**src/rtl/hero_burst_gather_pkg.sv**
```systemverilog
// Shared types for the hero write burst gatherer: cycle type encoding, beat and bundle types.
// Latency: n/a (types and constants only).
// Backpressure: n/a.
package hero_burst_gather_pkg;

  // Default beat width and bundle capacity used by the gatherer and its consumers
  localparam int HERO_WIDTH = 32;
  localparam int MAX_BEATS  = 5;

  // Per-cycle qualifier on the hero write stream; value 3 is never legal
  typedef enum logic [1:0] {
    CYCLE_IDLE    = 2'd0,
    CYCLE_VALID   = 2'd1,
    CYCLE_DONE    = 2'd2,
    CYCLE_ILLEGAL = 2'd3
  } CYCLE_TYPE_E;

  // One hero write data beat
  typedef logic [HERO_WIDTH-1:0] hero_write_t;

  // A gathered bundle: MAX_BEATS beats, beat i in element i
  typedef hero_write_t [MAX_BEATS-1:0] hero_bundle_t;

  // True for cycle types that carry a payload beat
  function automatic logic carries_beat(input CYCLE_TYPE_E t);
    return (t == CYCLE_VALID) || (t == CYCLE_DONE);
  endfunction

endpackage

```
**src/rtl/hero_burst_gather.sv**
```systemverilog
// Gathers hero write beats into bundles of up to MAX_BEATS, closed by DONE or by a full bundle.
// Latency: out_valid rises the cycle after the closing beat is accepted.
// Backpressure: in_ready is low for the whole HOLD state; bundle held stable until out_ready.
module hero_burst_gather #(
  parameter int HERO_WIDTH = hero_burst_gather_pkg::HERO_WIDTH,
  parameter int MAX_BEATS  = hero_burst_gather_pkg::MAX_BEATS
) (
  input  logic                              clk,
  input  logic                              rst,
  input  logic [1:0]                        in_cycle_type,
  input  logic [HERO_WIDTH-1:0]             in_data,
  output logic                              in_ready,
  output logic                              out_valid,
  input  logic                              out_ready,
  output logic [MAX_BEATS*HERO_WIDTH-1:0]   out_data,
  output logic [$clog2(MAX_BEATS+1)-1:0]    out_count,
  output logic                              out_last,
  output logic                              err_illegal
);
  import hero_burst_gather_pkg::*;

  localparam int PTR_W = $clog2(MAX_BEATS);
  localparam int CNT_W = $clog2(MAX_BEATS+1);
  localparam logic [PTR_W-1:0] LAST_SLOT = PTR_W'(MAX_BEATS - 1);

  typedef enum logic {
    COLLECT = 1'b0,
    HOLD    = 1'b1
  } state_e;

  state_e                                state;
  state_e                                state_nxt;
  logic [MAX_BEATS-1:0][HERO_WIDTH-1:0]  slots;
  logic [PTR_W-1:0]                      wr_ptr;
  CYCLE_TYPE_E                           cycle;
  logic                                  is_done;
  logic                                  beat_acc;
  logic                                  close_bundle;

  assign cycle = CYCLE_TYPE_E'(in_cycle_type);
  assign is_done = (cycle == CYCLE_DONE);

  // Handshake outputs are pure functions of state, so in_ready never sees out_ready.
  // Both are forced low while rst is high, before the state register has been cleared.
  assign in_ready  = (state == COLLECT) && !rst;
  assign out_valid = (state == HOLD) && !rst;

  // Slots are cleared on every bundle release, so unwritten slots already read 0.
  // The reset gate covers the first reset cycle, when the slots still hold old data.
  assign out_data = rst ? '0 : slots;

  assign beat_acc     = in_ready && carries_beat(cycle);
  assign close_bundle = beat_acc && (is_done || (wr_ptr == LAST_SLOT));

  // State register
  always_ff @(posedge clk) begin
    if (rst) begin
      state <= COLLECT;
    end else begin
      state <= state_nxt;
    end
  end

  // Next state: close a bundle on DONE or on the beat that fills the last slot; release on out_ready
  always_comb begin
    state_nxt = state;
    case (state)
      COLLECT: begin
        if (close_bundle) begin
          state_nxt = HOLD;
        end
      end
      HOLD: begin
        if (out_ready) begin
          state_nxt = COLLECT;
        end
      end
      default: state_nxt = COLLECT;
    endcase
  end

  // Slot array, write pointer and bundle descriptor
  always_ff @(posedge clk) begin
    if (rst) begin
      slots     <= '0;
      wr_ptr    <= '0;
      out_count <= '0;
      out_last  <= 1'b0;
    end else if (state == COLLECT) begin
      if (beat_acc) begin
        slots[wr_ptr] <= in_data;
        wr_ptr        <= wr_ptr + PTR_W'(1);
        if (close_bundle) begin
          out_count <= CNT_W'(wr_ptr) + CNT_W'(1);
          out_last  <= is_done;
        end
      end
    end else if (out_ready) begin
      slots     <= '0;
      wr_ptr    <= '0;
      out_count <= '0;
      out_last  <= 1'b0;
    end
  end

  // Illegal cycle type flag: a one-cycle pulse, only ever raised from COLLECT
  always_ff @(posedge clk) begin
    if (rst) begin
      err_illegal <= 1'b0;
    end else begin
      err_illegal <= (state == COLLECT) && (cycle == CYCLE_ILLEGAL);
    end
  end

endmodule

```
**config.mk**
```make
export PLATFORM = asap7
export DESIGN_NAME = hero_burst_gather
export DESIGN_NICKNAME = d
export VERILOG_FILES = /design/src/rtl/hero_burst_gather_pkg.sv /design/src/rtl/hero_burst_gather.sv
export SDC_FILE = /design/constraint.sdc
export NUM_CORES = 1
export LEC_CHECK = 0
export ABC_AREA = 1
export BUFFER_PORTS_ARGS = -buffer_cell BUFx4_ASAP7_75t_R
export CAP_MARGIN = 5
export CORE_ASPECT_RATIO = 2
export CORE_MARGIN = 1
export CORE_UTILIZATION = 49
export CORNER = BC
export CTS_BUF_LIST = BUFx8_ASAP7_75t_R BUFx16f_ASAP7_75t_R
export CTS_CLUSTER_DIAMETER = 20
export DETAILED_ROUTE_END_ITERATION = 12
export GPL_TIMING_DRIVEN = 0
export PLACE_DENSITY = 0.78
export SLEW_MARGIN = 0
export SYNTH_ARGS = -nofsm -noshare
export SYNTH_HDL_FRONTEND = slang
export SYNTH_SLANG_ARGS = --single-unit
```
**constraint.sdc**
```tcl
# times in ps, capacitances in fF
create_clock -name clk -period 192 [get_ports clk]
set_input_delay 0 -clock clk [delete_from_list [all_inputs] [get_ports clk]]
set_output_delay 0 -clock clk [all_outputs]
set_load 3 [all_outputs]
```
Word-level counts from Yosys, hierarchy flattened
Index checks and enable logic that the tools add are counted.
Widths: inputs -> output; s select.
{"block": "classes", "addsub": 1, "mul": 0, "div_mod_pow": 0, "n_lt_le_gt_ge": 2, "n_eq_ne": 5, "shift": 0, "n_mux": 20, "bitwise": 1, "reduce_logical": 13}
{"cell": "$mux 160", "n": 4}
{"cell": "$bwmux 160", "n": 1}
{"cell": "$demux 32 s3", "n": 1}
{"cell": "$mux 32", "n": 1}
{"cell": "$mux 3", "n": 6}
{"cell": "$logic_and 1x1->1", "n": 6}
{"cell": "$mux 1", "n": 6}
{"cell": "$eq 2x2->1 const B", "n": 2}
{"cell": "$lt 3x4->1 const B", "n": 1}
{"cell": "$reduce_bool 2->1", "n": 2}
{"cell": "$add 3x1->3 const B", "n": 1}
{"cell": "$eq 3x3->1 const B", "n": 1}
{"cell": "$ge 3x1->1 const B", "n": 1}
{"cell": "$reduce_and 3->1", "n": 1}
{"cell": "$eq 2x1->1 const B", "n": 1}
{"cell": "$logic_or 1x1->1", "n": 2}
{"cell": "$ne 2x2->1 const B", "n": 1}
{"cell": "$pmux 1 s2", "n": 1}
{"cell": "$reduce_and 2->1", "n": 1}
{"cell": "$logic_not 1->1", "n": 1}
{"cell": "$not 1->1", "n": 1}
{"block": "word_totals", "register_bits": 169, "latch_bits": 0, "mem_bits_rw": 0, "mem_bits_ro": 0, "inputBits": 37, "out_inout_bits": 167, "word_cells": 52, "mem_count": 0}

Longest topological paths before layout
Gate-level depths: netlist of run 1.
{"block": "depth", "word_depth": 7, "ltp_mapped": 8, "depth_no_buf": 7}

Least setup slack after synthesis of run 1
Ideal clock, no wire load.
{"block": "synth_path", "kind": "register -> register", "from": "reg state", "to": "reg slots[25] (netlist name)", "setup_ps": 12.1, "arrival_ps": 180.4, "required_time_ps": 179.9, "setup_slack_ps": -0.6, "path_stages_with_launch": 9, "path_buffers": 2, "synth_period_minus_slack_ps": 192.6, "cell_sequence": "DFFHQNx1 -> BUFx3 -> INVx4 -> NOR2x2 -> INVx1 -> NOR2x1 -> BUFx3 -> NAND2x1 -> OAI22x1"}
{"block": "synth_between", "elab_chain_len": 5, "elab_cells_between_ends": 7, "classes_between": "1 x eq/ne; 1 x mux; 1 x bitwise; 4 x reduce/logical"}
{"item": "start: declaration", "line_no": "hero_burst_gather.sv:31", "rtl": "state_e state;"}
{"item": "start signal: assignment", "line_no": "hero_burst_gather.sv:60", "rtl": "state <= state_nxt;"}
{"item": "$not 1->1"}
{"item": "$logic_and 1x1->1", "line_no": "hero_burst_gather.sv:45", "rtl": "assign in_ready = (state == COLLECT) && !rst;"}
{"item": "via in_ready", "line_no": "hero_burst_gather.sv:12", "rtl": "output logic in_ready,"}
{"item": "$logic_and 1x1->1", "line_no": "hero_burst_gather.sv:52", "rtl": "assign beat_acc = in_ready && carries_beat(cycle);"}
{"item": "$reduce_bool 2->1 (no line)"}
{"item": "$reduce_and 2->1 (no line)"}
{"item": "end signal: indexed assignment", "line_no": "hero_burst_gather.sv:91", "rtl": "slots[wr_ptr] <= in_data;"}
{"item": "end: declaration", "line_no": "hero_burst_gather.sv:33", "rtl": "logic [MAX_BEATS-1:0][HERO_WIDTH-1:0] slots;"}
The timed path passes the listed nets, and every way through them passes these cells.
A chain may end at the register's enable or synchronous reset.

Worst setup path after layout of run 1
{"block": "layout_path", "from": "reg wr_ptr[0]", "to": "reg slots[21] (netlist name)"}
{"block": "layout_between", "elab_chain_len": 7, "elab_cells_between_ends": 8, "classes_between": "2 x order compare; 5 x mux; 1 x reduce/logical"}
{"item": "start: declaration", "line_no": "hero_burst_gather.sv:34", "rtl": "logic [PTR_W-1:0] wr_ptr;"}
{"item": "start signal: assignment", "line_no": "hero_burst_gather.sv:92", "rtl": "wr_ptr <= wr_ptr + PTR_W'(1);"}
{"item": "$lt 3x4->1 (not written as such) or $ge 3x1->1 (tied branches)", "line_no": "hero_burst_gather.sv:91"}
{"item": "$logic_and 1x1->1 (not written as such)", "line_no": "hero_burst_gather.sv:91"}
{"item": "$mux 32 (not written as such)", "line_no": "hero_burst_gather.sv:91"}
{"item": "$demux 32 s3 (*)", "line_no": "hero_burst_gather.sv:91"}
{"item": "$bwmux 160 (*)", "line_no": "hero_burst_gather.sv:91"}
{"item": "$mux 160 (*)", "line_no": "hero_burst_gather.sv:90", "rtl": "if (beat_acc) begin"}
{"item": "$mux 160 (*)", "line_no": "hero_burst_gather.sv:89", "rtl": "end else if (state == COLLECT) begin"}
Mark *: on every way between the ends. The rest lies on a longest branch, timed or not. The select of a mux whose other input is x is not followed.

==> metrics.md, run 1 <==
| Metric | Value |
|---|---|
| Kind of critical path | `register to register` |
| Num CTS Buffers | `17` |
| Post-Syn Nets | `between 800 and 900` |
| Final core occ | `70.5%` |
| Critical Path Fanout Max | `10` |
| Share of cells above drive strength 1 | `39.1%` |
| CP endpoint kind | `register` |
| Grt total ovfl | `0` |
| Starting DRT DRC Count | `between 100 and 150` |
| Yosys cell types | `18` |
| Io pins | `204` |
| Cell Rows | `77` |
| Hold Path Cell Cnt | `5` |
| Htree depth | `4` |
| Post-route ant nets | `0` |
| Worst R2R Start | `wr_ptr[0]$_SDFFE_PP0P_` |
| Slowest CP cell | `DFFHQNx1` |
| Die Footprint | `~290 sq um` |
| Pwr Density | `between 20,000 and 25,000 mW/mm^2` |
| Initial Util | `slightly below 50%` |
| Slew Limit Fails | `0` |
| Leakage dissipation | `97.0 nW` |
| FMAX | `5380 MHz` |
| CP most frequent cell | `NOR2x1` |
| Clk pin slew, worst setup/hold paths | `11 ps` |
| Hold Fails Final Rpt | `0` |
| Final net count | `roughly 1,200` |
| CTS tree | `built` |
| Final period utilization | `between 90% and 100%` |
| Count leader, synth | `NOR2x1` |
| R2r endpoint | `slots[21]$_SDFFE_PP0P_` |
| Layout Area Growth over Synthesis | `42.2%` |
| Startpoint types | `register` |
| Worst Path Arrival | `roughly 230 ps` |
| Placed Cells | `between 1,000 and 1,500` |
| Syn avg cell area | `about 0.13 sq um` |
| DIE WIDTH | `roughly 12 um` |
| Setup Skew | `approximately 4.0 ps` |
| Flop and latch count out of synthesis | `169` |
| Status | `finished clean` |
| Main synth FF type | `DFFHQNx1` |
| Final wirelength | `around 2900 um` |
| Gr usage total | `about an eighth` |
| First-pass GRT wire length | `about 4400 um` |
| Average vias per placed instance | `a little over 6` |
| Worst min-delay path startpoint | `in_data[23]` |
| Tmin final | `186 ps` |
| Max-slew headroom | `~82%` |
| Setup slack, reg-to-reg | `approximately 6.0 ps` |
| GP Congestion | `roughly 0.54` |
| Chip Height | `between 20 and 25 um` |
| Synth area leader | `DFFHQNx1` |
| M3 WL | `1620 um` |
| CP required | `~240 ps` |
| Worst-margin pin slew | `between 50 and 60 ps` |
| Clock Latency Late Sink | `a little under 60 ps` |
| Asr flop ratio synth | `0%` |
| Layout Cells excl Fill | `around 1,300` |
| Final-report setup violation count | `0` |
| Peak supply drop | `15.1 mV` |
| Remaining DRCs | `0` |
| Vias in the first global route | `just under 8,000` |
| Post-Syn Area | `approximately 110 sq um` |
| Root Buffer Master | `BUFx8` |
| Min-Delay Endpoint | `slots[55]$_SDFFE_PP0P_` |
| Dpl hpwl | `2060 um` |
| Core area | `between 200 and 250 sq um` |
| DR WL/cell | `2.18 um` |
| Buffers on Ports | `~200` |
| M2 WL | `888 um` |
| HP Class | `input port to register` |
| Worst reg2reg path depth | `6` |
| RSZ-0062 raised after global routing | `true` |
| Cell count after synthesis | `a little over 800` |
| Synth area leaders | `DFFHQNx1 46%, OAI22x1 21%, NOR2x1 15%` |
| Routed via count | `about 8,100` |
| Inserted Diodes | `0` |
| Detailed Routing Iterations Pass 1 | `6` |
| Syn. warnings | `1` |
| M4 WL post-DR | `~280 um` |
| CTS sink count | `169` |
| Synth cell count leaders | `179 x NOR2x1, 174 x INVx1, 169 x DFFHQNx1` |
| Top-area cell type share of the netlist area | `between 40% and 50%` |
| CP max stage delay | `about 46 ps` |
| Worst path cell trace | `NAND2x1 > NOR2x1 > NOR2x1 > NOR2x1 > BUFx3 > OAI22x1` |
| Max clock buf depth | `2` |
| Register area share after synthesis | `a little under half` |
| Max_cap viols | `0` |
| Largest net degree at the start of global routing | `17` |
## metrics by stage
stage | worst slack (ps) | power, mW | hold slack (ps) | TNS [ps] | cell area (sq um)
floorplan | -0.552 | 1.83 | 0.00838 | -5.62 | 107
detailed placement | -35.4 | 1.97 | 22.5 | -3623 | 132
global route | -1.29 | 3.70 | 0.197 | -7.41 | 153
finish | 6.04 | 3.63 | 0.337 | 0 | 153
CTS | 0.422 | 3.62 | 0.394 | 0 | 152
global placement | -35.2 | 1.97 | 22.1 | -3643 | 132
## report_power, final
part | internal [mW] | switching [mW] | leakage (nW) | total (mW)
clock network | 0.971 | 0.613 | 7.07 | 1.58
registers | 1.42 | 0.0244 | 27.8 | 1.44
logic | 0.236 | 0.362 | 62.2 | 0.598
total | 2.63 | 0.999 | 97.0 | 3.63
## worst max-delay path, delay by kind of cell (launching register included)
kind | cells | cell delay, ps
flops | 1 | 46
simple gates | 4 | 78
compound gates | 1 | 12
buf+inv | 1 | 29
## final cells by class
class / instances / area (sq um)
fillers: 1055 / 64.0
flip-flops and latches: 169 / 49.3
multi-input cells: 409 / 47.7
repair buffers: 332 / 30.8
inverters: 175 / 7.71
clock buffers: 20 / 6.27
plain buffers: 53 / 5.38
well taps: 154 / 4.49
clock inverters: 12 / 0.991
## layout by cell type (no fill, tap or decap), drive strengths merged
| cell type | n |
|---|---|
| NOR2 | 180 |
| AOI21 | 7 |
| BUF | 405 |
| AND3 | 4 |
| OAI21 | 14 |
| XNOR2 | 1 |
| OR2 | 1 |
| INV | 187 |
| OAI22 | 156 |
| OA21 | 1 |
| AO21 | 1 |
| XOR2 | 2 |
| DFFHQN | 169 |
| NAND2 | 42 |
## how the worst max path moves through the flow
stage | depth (start not counted) | from | end | slack, ps
3_5_place_dp | 8 | state$_SDFF_PP0_ | slots[24]$_SDFFE_PP0P_ | -35
6_report | 6 | wr_ptr[0]$_SDFFE_PP0P_ | slots[21]$_SDFFE_PP0P_ | 6
2_1_floorplan | 8 | state$_SDFF_PP0_ | slots[25]$_SDFFE_PP0P_ | -0.6
5_1_grt | 6 | wr_ptr[0]$_SDFFE_PP0P_ | slots[22]$_SDFFE_PP0P_ | -1
4_1_cts | 9 | state$_SDFF_PP0_ | slots[54]$_SDFFE_PP0P_ | 0.4
3_3_place_gp | 8 | state$_SDFF_PP0_ | slots[24]$_SDFFE_PP0P_ | -35
## sequential cells by signal, summed over array words and instances, names as in the netlist
name,flops
out_last,1
err_illegal,1
out_count,3
slots,160
wr_ptr,3
state,1
## per-layer routing
metal	up-vias	track usage, %	share of wire [%]
M7	-	0	0
M5	2	3.60	3.2
M4	102	4.76	9.8
M3	473	29.3	56
M6	0	0	0
M2	4316	22.9	31
M1	3242	-	-
## repair_timing
item | 4_1_cts | 5_1_grt
gates cloned | 4 | 0
setup buffers | 15 | 5
pin swaps | 3 | 4
endpoints found under the hold margin | 166 | 0
setup endpoints to repair | 162 | 93
hold buffers | 106 | 0
resized for setup | 56 | 8
## cell families (layout without fill, tap and decap cells)
group	count (synthesis)	count (layout)	share of synthesized area, %
and+or+nand+nor	227	227	18.5
DFF	169	169	45.9
AOI/OAI and AO/OA	179	179	23.6
buffers and inverters	229	592	11.5
xor gates and xnor gates	3	3	0.448
No activity file was read; power rests on OpenSTA's default activity.
==> inputs of run 2 (changes only) <==
- CELL_PAD_IN_SITES_DETAIL_PLACEMENT: default -> 0
- CELL_PAD_IN_SITES_GLOBAL_PLACEMENT: default -> 1
- CORE_UTILIZATION: 49 -> 38
- PLACE_DENSITY: 0.78 -> 0.77
==> run 2 against run 1 <==
  * First-iteration DRC count shrank 16%
  * Via count is 1.9% lower
  * Worst setup slack lost 0.87 ps
  * Sequential share of layout area up 0.062 points
  * Clock power decreased by 5%
  * Combinational power barely moved
  * Final area down 0.19%
  * Global-route usage shrank 2.2 points
  * Non-clock buffer count down 5
  * Clock-buffer cell count rose by 1
==> metrics.md, run 2 (synthesized netlist as in run 1, its figures left out) <==
| Metric | Value |
|---|---|
| Peak supply drop | `10.3 mV (was 15.1 mV)` |
| Hold Path Cell Cnt | `5 (unchanged)` |
| Placed Cells | `1,183 (was 1,163)` |
| Htree depth | `4 (unchanged)` |
| Worst-margin pin slew | `57.7 ps (about the same)` |
| Most frequent cells in the layout | `202 x BUFx4, 174 x NOR2x1, 173 x INVx1 (unchanged)` |
| Tmin final | `187 ps (was 186 ps)` |
| Kind of critical path | `register to register (unchanged)` |
| Largest Register | `slots (unchanged)` |
| Worst reg2reg path depth | `8 (was 6)` |
| CTS tree | `built (unchanged)` |
| Clock Latency Late Sink | `58 ps (was 59 ps)` |
| CP required | `238 ps (about the same)` |
| Worst R2R Start | `state$_SDFF_PP0_ (was wr_ptr[0]$_SDFFE_PP0P_)` |
| Max-slew headroom | `82.0% (about the same)` |
| Max clock buf depth | `2 (unchanged)` |
| Startpoint types | `register (unchanged)` |
| M2 Usage GRT | `19.5% (was 22.9%)` |
| Core area | `278 sq um (was 217 sq um)` |
| Vias in the first global route | `7,581 (was 7,883)` |
| Hold Fails Final Rpt | `0 (unchanged)` |
| Status | `finished clean (unchanged)` |
| Worst hold margin | `1.58 ps (was 0.337 ps)` |
| Worst min-delay path startpoint | `in_data[21] (was in_data[23])` |
| Average vias per placed instance | `5.98 (was 6.14)` |
| GRT Max-Usage Layer | `M3 (unchanged)` |
| Die Footprint | `358 sq um (was 286 sq um)` |
| Buffers on Ports | `202 (unchanged)` |
| Starting DRT DRC Count | `87 (was 104)` |
| Max_cap viols | `0 (unchanged)` |
| CTS sink count | `169 (unchanged)` |
| Grt total ovfl | `0 (unchanged)` |
| GP Congestion | `0.550 (was 0.542)` |
| Post-route ant nets | `0 (unchanged)` |
| Detailed Routing Iterations Pass 1 | `4 (was 6)` |
| Final period utilization | `97.3% (was 96.9%)` |
| RSZ-0062 raised after global routing | `true (unchanged)` |
| Initial Util | `38.7% (was 49.6%)` |
| Largest register FFs | `160 (unchanged)` |
| Largest net degree at the start of global routing | `17 (unchanged)` |
| Largest regs | `slots: 160 flops, out_count: 3 flops, wr_ptr: 3 flops (unchanged)` |
| Inserted Diodes | `0 (unchanged)` |
| Final net count | `1,189 (was 1,194)` |
| Min-Delay Endpoint | `slots[85]$_SDFFE_PP0P_ (was slots[55]$_SDFFE_PP0P_)` |
| M3 WL | `1660 um (was 1620 um)` |
| Layout Cells excl Fill | `1,335 (was 1,324)` |
| Remaining DRCs | `0 (unchanged)` |
| Gr usage total | `10.4% (was 12.6%)` |
| Slew Limit Fails | `0 (unchanged)` |
| Setup TNS | `0 ps (unchanged)` |
| Critical Path Fanout Max | `10 (unchanged)` |
| Chip Height | `25.8 um (was 22.9 um)` |
| M3 global-route usage | `23.9% (was 29.3%)` |
| Pwr Density | `23,200 mW/mm^2 (was 23,800 mW/mm^2)` |
| R2r endpoint | `slots[19]$_SDFFE_PP0P_ (was slots[21]$_SDFFE_PP0P_)` |
| CP endpoint kind | `register (unchanged)` |
| M4 Usage GRT | `3.88% (was 4.76%)` |
| Num CTS Buffers | `17 (unchanged)` |
| Dpl hpwl | `2230 um (was 2060 um)` |
| DIE WIDTH | `13.9 um (was 12.5 um)` |
| Final wirelength | `3040 um (was 2880 um)` |
| Cell Rows | `87 (was 77)` |
| Worst path cell trace | `BUFx3 > INVx4 > NOR2x2 > AOI21x1 > BUFx6f > NOR2x1 > BUFx5 > OAI22x1 (was NAND2x1 > NOR2x1 > NOR2x1 > NOR2x1 > BUFx3 > OAI22x1)` |
| Leakage dissipation | `96.4 nW (was 97.0 nW)` |
| HP Class | `input port to register (unchanged)` |
| Share of cells above drive strength 1 | `38.7% (was 39.1%)` |
| DR WL/cell | `2.27 um (was 2.18 um)` |
| Slowest CP cell | `DFFHQNx1 (unchanged)` |
| M4 WL post-DR | `227 um (was 283 um)` |
| Commonest non-fill, non-tap cell in the layout | `BUFx4 (unchanged)` |
| Routed via count | `7,980 (was 8,135)` |
| FMAX | `5350 MHz (was 5380 MHz)` |
| Setup Skew | `3.93 ps (was 3.98 ps)` |
| Worst Path Arrival | `233 ps (was 232 ps)` |
| Setup slack, reg-to-reg | `5 ps (was 6 ps)` |
| Root Buffer Master | `BUFx8 (unchanged)` |
| CP max stage delay | `34 ps (was 46 ps)` |
| First-pass GRT wire length | `4470 um (was 4360 um)` |
| M2 WL | `1060 um (was 888 um)` |
| Io pins | `204 (unchanged)` |
| Layout Area Growth over Synthesis | `41.9% (was 42.2%)` |
| Final-report setup violation count | `0 (unchanged)` |
| Clk pin slew, worst setup/hold paths | `10 ps (was 11 ps)` |
## run 2: per-stage QoR
stage | worst slack (ps) | util, % | instance area (sq um) | power (mW)
finish | 5.18 | 54.8 | 152 | 3.54
global route | -2.87 | 54.8 | 152 | 3.62
CTS | 0.749 | 54.4 | 151 | 3.54
detailed placement | -40.5 | 47.9 | 133 | 1.98
global placement | -38.8 | 47.9 | 133 | 1.97
floorplan | -0.552 | - | 107 | 1.83
## run 2: cell type report
class | count | area (sq um)
Multi-Input combinational cell | 409 | 47.7
Tap cell | 174 | 5.07
Buffer | 54 | 5.54
Fill cell | 1472 | 125
Clock buffer | 21 | 6.15
Sequential cell | 169 | 49.3
Clock inverter | 7 | 0.525
Timing Repair Buffer | 326 | 30.4
Inverter | 175 | 7.73
## run 2: worst max-delay path: cells and delay by family (launching register included)
| kind | cells | cell delay [ps] |
|---|---|---|
| buffers and inverters | 4 | 75 |
| AOI/OAI and AO/OA | 2 | 25 |
| DFF | 1 | 34 |
| and+or+nand+nor | 2 | 29 |
## run 2: power breakdown
group | internal (mW) | switching, mW | total (mW)
combinational | 0.233 | 0.364 | 0.597
sequential | 1.42 | 0.0239 | 1.44
clock | 0.930 | 0.569 | 1.50
## run 2: what timing repair did
item                                    4_1_cts  5_1_grt
gates resized for setup                      53       16
endpoints found under the hold margin       166        0
gates cloned                                  3        0
endpoints found under the setup margin      163      130
hold buffers                                108        0
pin swaps                                     4        1
setup buffers                                 6        7
## run 2: worst max-delay path by stage
stage                      startpoint                      to  slack, ps  depth (start not counted)
4_1_cts        wr_ptr[0]$_SDFFE_PP0P_  slots[47]$_SDFFE_PP0P_        0.7                          5
6_report             state$_SDFF_PP0_  slots[19]$_SDFFE_PP0P_          5                          8
3_3_place_gp         state$_SDFF_PP0_  slots[24]$_SDFFE_PP0P_        -39                          8
5_1_grt              state$_SDFF_PP0_  slots[18]$_SDFFE_PP0P_         -3                          8
2_1_floorplan        state$_SDFF_PP0_  slots[25]$_SDFFE_PP0P_       -0.6                          8
3_5_place_dp         state$_SDFF_PP0_  slots[24]$_SDFFE_PP0P_        -40                          8
## run 2: layer usage
metal / vias up / part of all wire [%]
M1: 3228 / -
M2: 4289 / 35
M3: 362 / 55
M4: 101 / 7.5
M5: 0 / 2.8
M6: 0 / 0
M7: - / 0
==> inputs of run 3 (changes only) <==
- REMOVE_ABC_BUFFERS: default -> 1
==> run 3 against run 2 <==
  * Via count increased by 3.4%
  * Non-clock buffer count increased by 10
  * Sequential cell count unchanged
  * Die area unchanged
  * First-iteration DRC count increased by 46%
  * The flow now finishes with violations (setup timing)
  * Global-route usage decreased by 0.16 points
  * Final area increased by 2.1%
  * Worst setup slack got worse by 6.4 ps
  * Core utilization increased by 1.1 points
  * Combinational power increased by 4.2%
  * Clock power increased by 5%
  * Register-to-register slack got worse by 6 ps
==> metrics.md, run 3 (synthesized netlist as in run 1, its figures left out) <==
| Metric | Value |
|---|---|
| Worst Path Arrival | `238 ps (was 233 ps)` |
| Largest regs | `slots: 160 flops, out_count: 3 flops, wr_ptr: 3 flops (unchanged)` |
| Int Power | `2.63 mW (was 2.58 mW)` |
| Slowest CP cell | `DFFHQNx2 (was DFFHQNx1)` |
| Largest Register | `slots (unchanged)` |
| Final net count | `1,199 (was 1,189)` |
| Vias in the first global route | `7,868 (was 7,581)` |
| Peak supply drop | `7.78 mV (was 10.3 mV)` |
| CTS sink count | `169 (unchanged)` |
| Chip Height | `25.8 um (unchanged)` |
| Pwr Density | `23,400 mW/mm^2 (was 23,200 mW/mm^2)` |
| Grt total ovfl | `0 (unchanged)` |
| Crit path depth | `8 (unchanged)` |
| Worst setup margin | `-1.20 ps (was 5.18 ps)` |
| Worst path cell trace | `INVx4 > NOR2x2 > INVx1 > NOR2x2 > BUFx12f > BUFx12f > NAND2x1 > OAI22x1 (was BUFx3 > INVx4 > NOR2x2 > AOI21x1 > BUFx6f > NOR2x1 > BUFx5 > OAI22x1)` |
| Clock power frac | `43.2% (was 42.3%)` |
| Starting DRT DRC Count | `127 (was 87)` |
| Family with the most delay on the worst path | `buffers and inverters (unchanged)` |
| HP Class | `input port to register (unchanged)` |
| Slew Limit Fails | `0 (unchanged)` |
| Startpoint types | `register (unchanged)` |
| Clock Latency Late Sink | `60 ps (was 58 ps)` |
| Max clock buf depth | `2 (unchanged)` |
| Gr usage total | `10.2% (was 10.4%)` |
| CP max stage delay | `48 ps (was 34 ps)` |
| Status | `complete, but fails checks (was finished clean)` |
| First-pass GRT wire length | `4420 um (was 4470 um)` |
| Setup slack, reg-to-reg | `-1 ps (was 5 ps)` |
| RSZ-0062 raised after global routing | `true (unchanged)` |
| Average vias per placed instance | `6.12 (was 5.98)` |
| Final-report setup violation count | `3 (was 0)` |
| CP endpoint kind | `register (unchanged)` |
| Violated checks | `setup timing` |
| Worst-margin pin slew | `186 ps (was 57.7 ps)` |
| Clk pin slew, worst setup/hold paths | `12 ps (was 10 ps)` |
| Final wirelength | `3020 um (was 3040 um)` |
| Inserted Diodes | `0 (unchanged)` |
| Critical Path Fanout Max | `14 (was 10)` |
| Fill cells | `1,422 (was 1,472)` |
| Sequential Power Share | `39.7% (was 40.8%)` |
| Leakage dissipation | `101 nW (was 96.4 nW)` |
| Sw frac | `27.6% (was 27.0%)` |
| Largest net degree at the start of global routing | `53 (was 17)` |
| CP required | `237 ps (was 238 ps)` |
| Remaining DRCs | `0 (unchanged)` |
| Worst R2R Start | `state$_SDFF_PP0_ (unchanged)` |
| Worst Setup EP | `slots[34]$_SDFFE_PP0P_ (was slots[19]$_SDFFE_PP0P_)` |
| Tmin final | `193 ps (was 187 ps)` |
| Most frequent cells in the layout | `202 x BUFx4, 173 x NOR2x1, 169 x INVx1 (was 202 x BUFx4, 174 x NOR2x1, 173 x INVx1)` |
| Setup Skew | `4.96 ps (was 3.93 ps)` |
| CP startpoint | `state$_SDFF_PP0_ (unchanged)` |
| Layout Area Growth over Synthesis | `44.8% (was 41.9%)` |
| Num CTS Buffers | `17 (unchanged)` |
| Max-slew headroom | `42.0% (was 82.0%)` |
| Core area | `278 sq um (unchanged)` |
| R2r endpoint | `slots[34]$_SDFFE_PP0P_ (was slots[19]$_SDFFE_PP0P_)` |
| Initial Util | `38.7% (unchanged)` |
| Root Buffer Master | `BUFx8 (unchanged)` |
| Final core occ | `56.0% (was 54.8%)` |
| Comb pwr share | `17.1% (was 16.9%)` |
| FMAX | `5180 MHz (was 5350 MHz)` |
| Routed via count | `8,252 (was 7,980)` |
| Dpl hpwl | `2010 um (was 2230 um)` |
| Buffers on Ports | `203 (was 202)` |
| Final period utilization | `101% (was 97.3%)` |
| Max_cap viols | `0 (unchanged)` |
| Kind of critical path | `register to register (unchanged)` |
| Io pins | `204 (unchanged)` |
| Worst reg2reg path depth | `8 (unchanged)` |
| Hold Fails Final Rpt | `0 (unchanged)` |
| Cell Rows | `87 (unchanged)` |
| Total Power | `3.64 mW (was 3.54 mW)` |
| Commonest non-fill, non-tap cell in the layout | `BUFx4 (unchanged)` |
| Share of cells above drive strength 1 | `37.8% (was 38.7%)` |
| DIE WIDTH | `13.9 um (unchanged)` |
| Worst Path Buf+Inv | `4 (unchanged)` |
| Htree depth | `4 (unchanged)` |
| DR WL/cell | `2.24 um (was 2.27 um)` |
| Psw | `1.00 mW (was 957 uW)` |
| Detailed Routing Iterations Pass 1 | `4 (unchanged)` |
| GP Congestion | `0.537 (was 0.550)` |
| Post-route ant nets | `0 (unchanged)` |
| Largest register FFs | `160 (unchanged)` |
| CTS tree | `built (unchanged)` |
| Die Footprint | `358 sq um (unchanged)` |
==> run 3: cell types whose count changed in the layout (fill, tap and decap cells not counted), moves of 4 or more <==
cell and change:
INVx2 +4, BUFx3 +7, BUFx16f +6, BUFx12f +9
NAND2x2 -25, INVx1 -4, NAND2x1 +25, BUFx10 +4
BUFx6f -14
==> run 3: metal layers <==
layer	vias to the layer above	routed length, um	track usage [%]
M6	0	0	0
M2	4462	1070	19.9
M7	-	0	0
M5	0	105	3.35
M3	426	1610	22.9
M1	3252	-	-
M4	112	230	3.40
==> run 3: worst min path at each step <==
stage                          start                        end  cells after the start
floorplan                        rst  out_count[0]$_SDFFE_PP0P_                      1
global placement    in_cycle_type[0]     err_illegal$_SDFF_PP0_                      2
detailed placement  in_cycle_type[0]     err_illegal$_SDFF_PP0_                      2
CTS                       in_data[3]     slots[35]$_SDFFE_PP0P_                      6
global route              in_data[4]    slots[132]$_SDFFE_PP0P_                      6
finish                    in_data[4]    slots[100]$_SDFFE_PP0P_                      6
==> run 3: worst min-delay path, cell delays in order <==
cell	delay, ps
BUFx2	10
BUFx4	17
BUFx2	13
NAND2x1	8
BUFx2	20
OAI22x1	8
==> run 3: through the flow <==
stage | cells | worst slack (ps) | setup TNS [ps] | hold slack [ps] | area (sq um)
2_1_floorplan | 753 | -115 | -18078 | -5.27 | 103
3_3_place_gp | 1130 | -327 | -60943 | 22.6 | 129
3_5_place_dp | 1152 | -114 | -15460 | 23.1 | 134
4_1_cts | 1344 | 1.02 | 0 | 0.713 | 155
5_1_grt | 1349 | -6.48 | -159 | 0.394 | 156
6_report | 1349 | -1.20 | -2.22 | 0.949 | 156
==> run 3: power by group through the flow <==
stage               Combinational [mW]  Clock (mW)  Sequential (mW)
finish                           0.622        1.57             1.44
global placement                 0.469           0             1.48
detailed placement               0.526           0             1.48
floorplan                        0.292           0             1.48
global route                     0.646        1.63             1.44
CTS                              0.618        1.59             1.44
==> run 3: final cells by class <==
| cell class | instances | area (sq um) | share of cell area, % |
|---|---|---|---|
| clock buffer | 20 | 6.12 | 3.94 |
| clock inverter | 12 | 1.63 | 1.05 |
| inverter | 175 | 7.83 | 5.03 |
| multi-input combinational | 409 | 46.3 | 29.8 |
| sequential | 169 | 49.3 | 31.7 |
| tap | 174 | 5.07 | 3.26 |
| timing repair buffer | 390 | 39.2 | 25.2 |
==> run 3: repair_timing <==
action	in CTS	in global routing
resized for setup	16	8
setup endpoints to repair	164	108
cloned	0	2
setup buffers	22	3
endpoints found under the hold margin	166	0
hold buffers	138	0
pin swaps	5	3
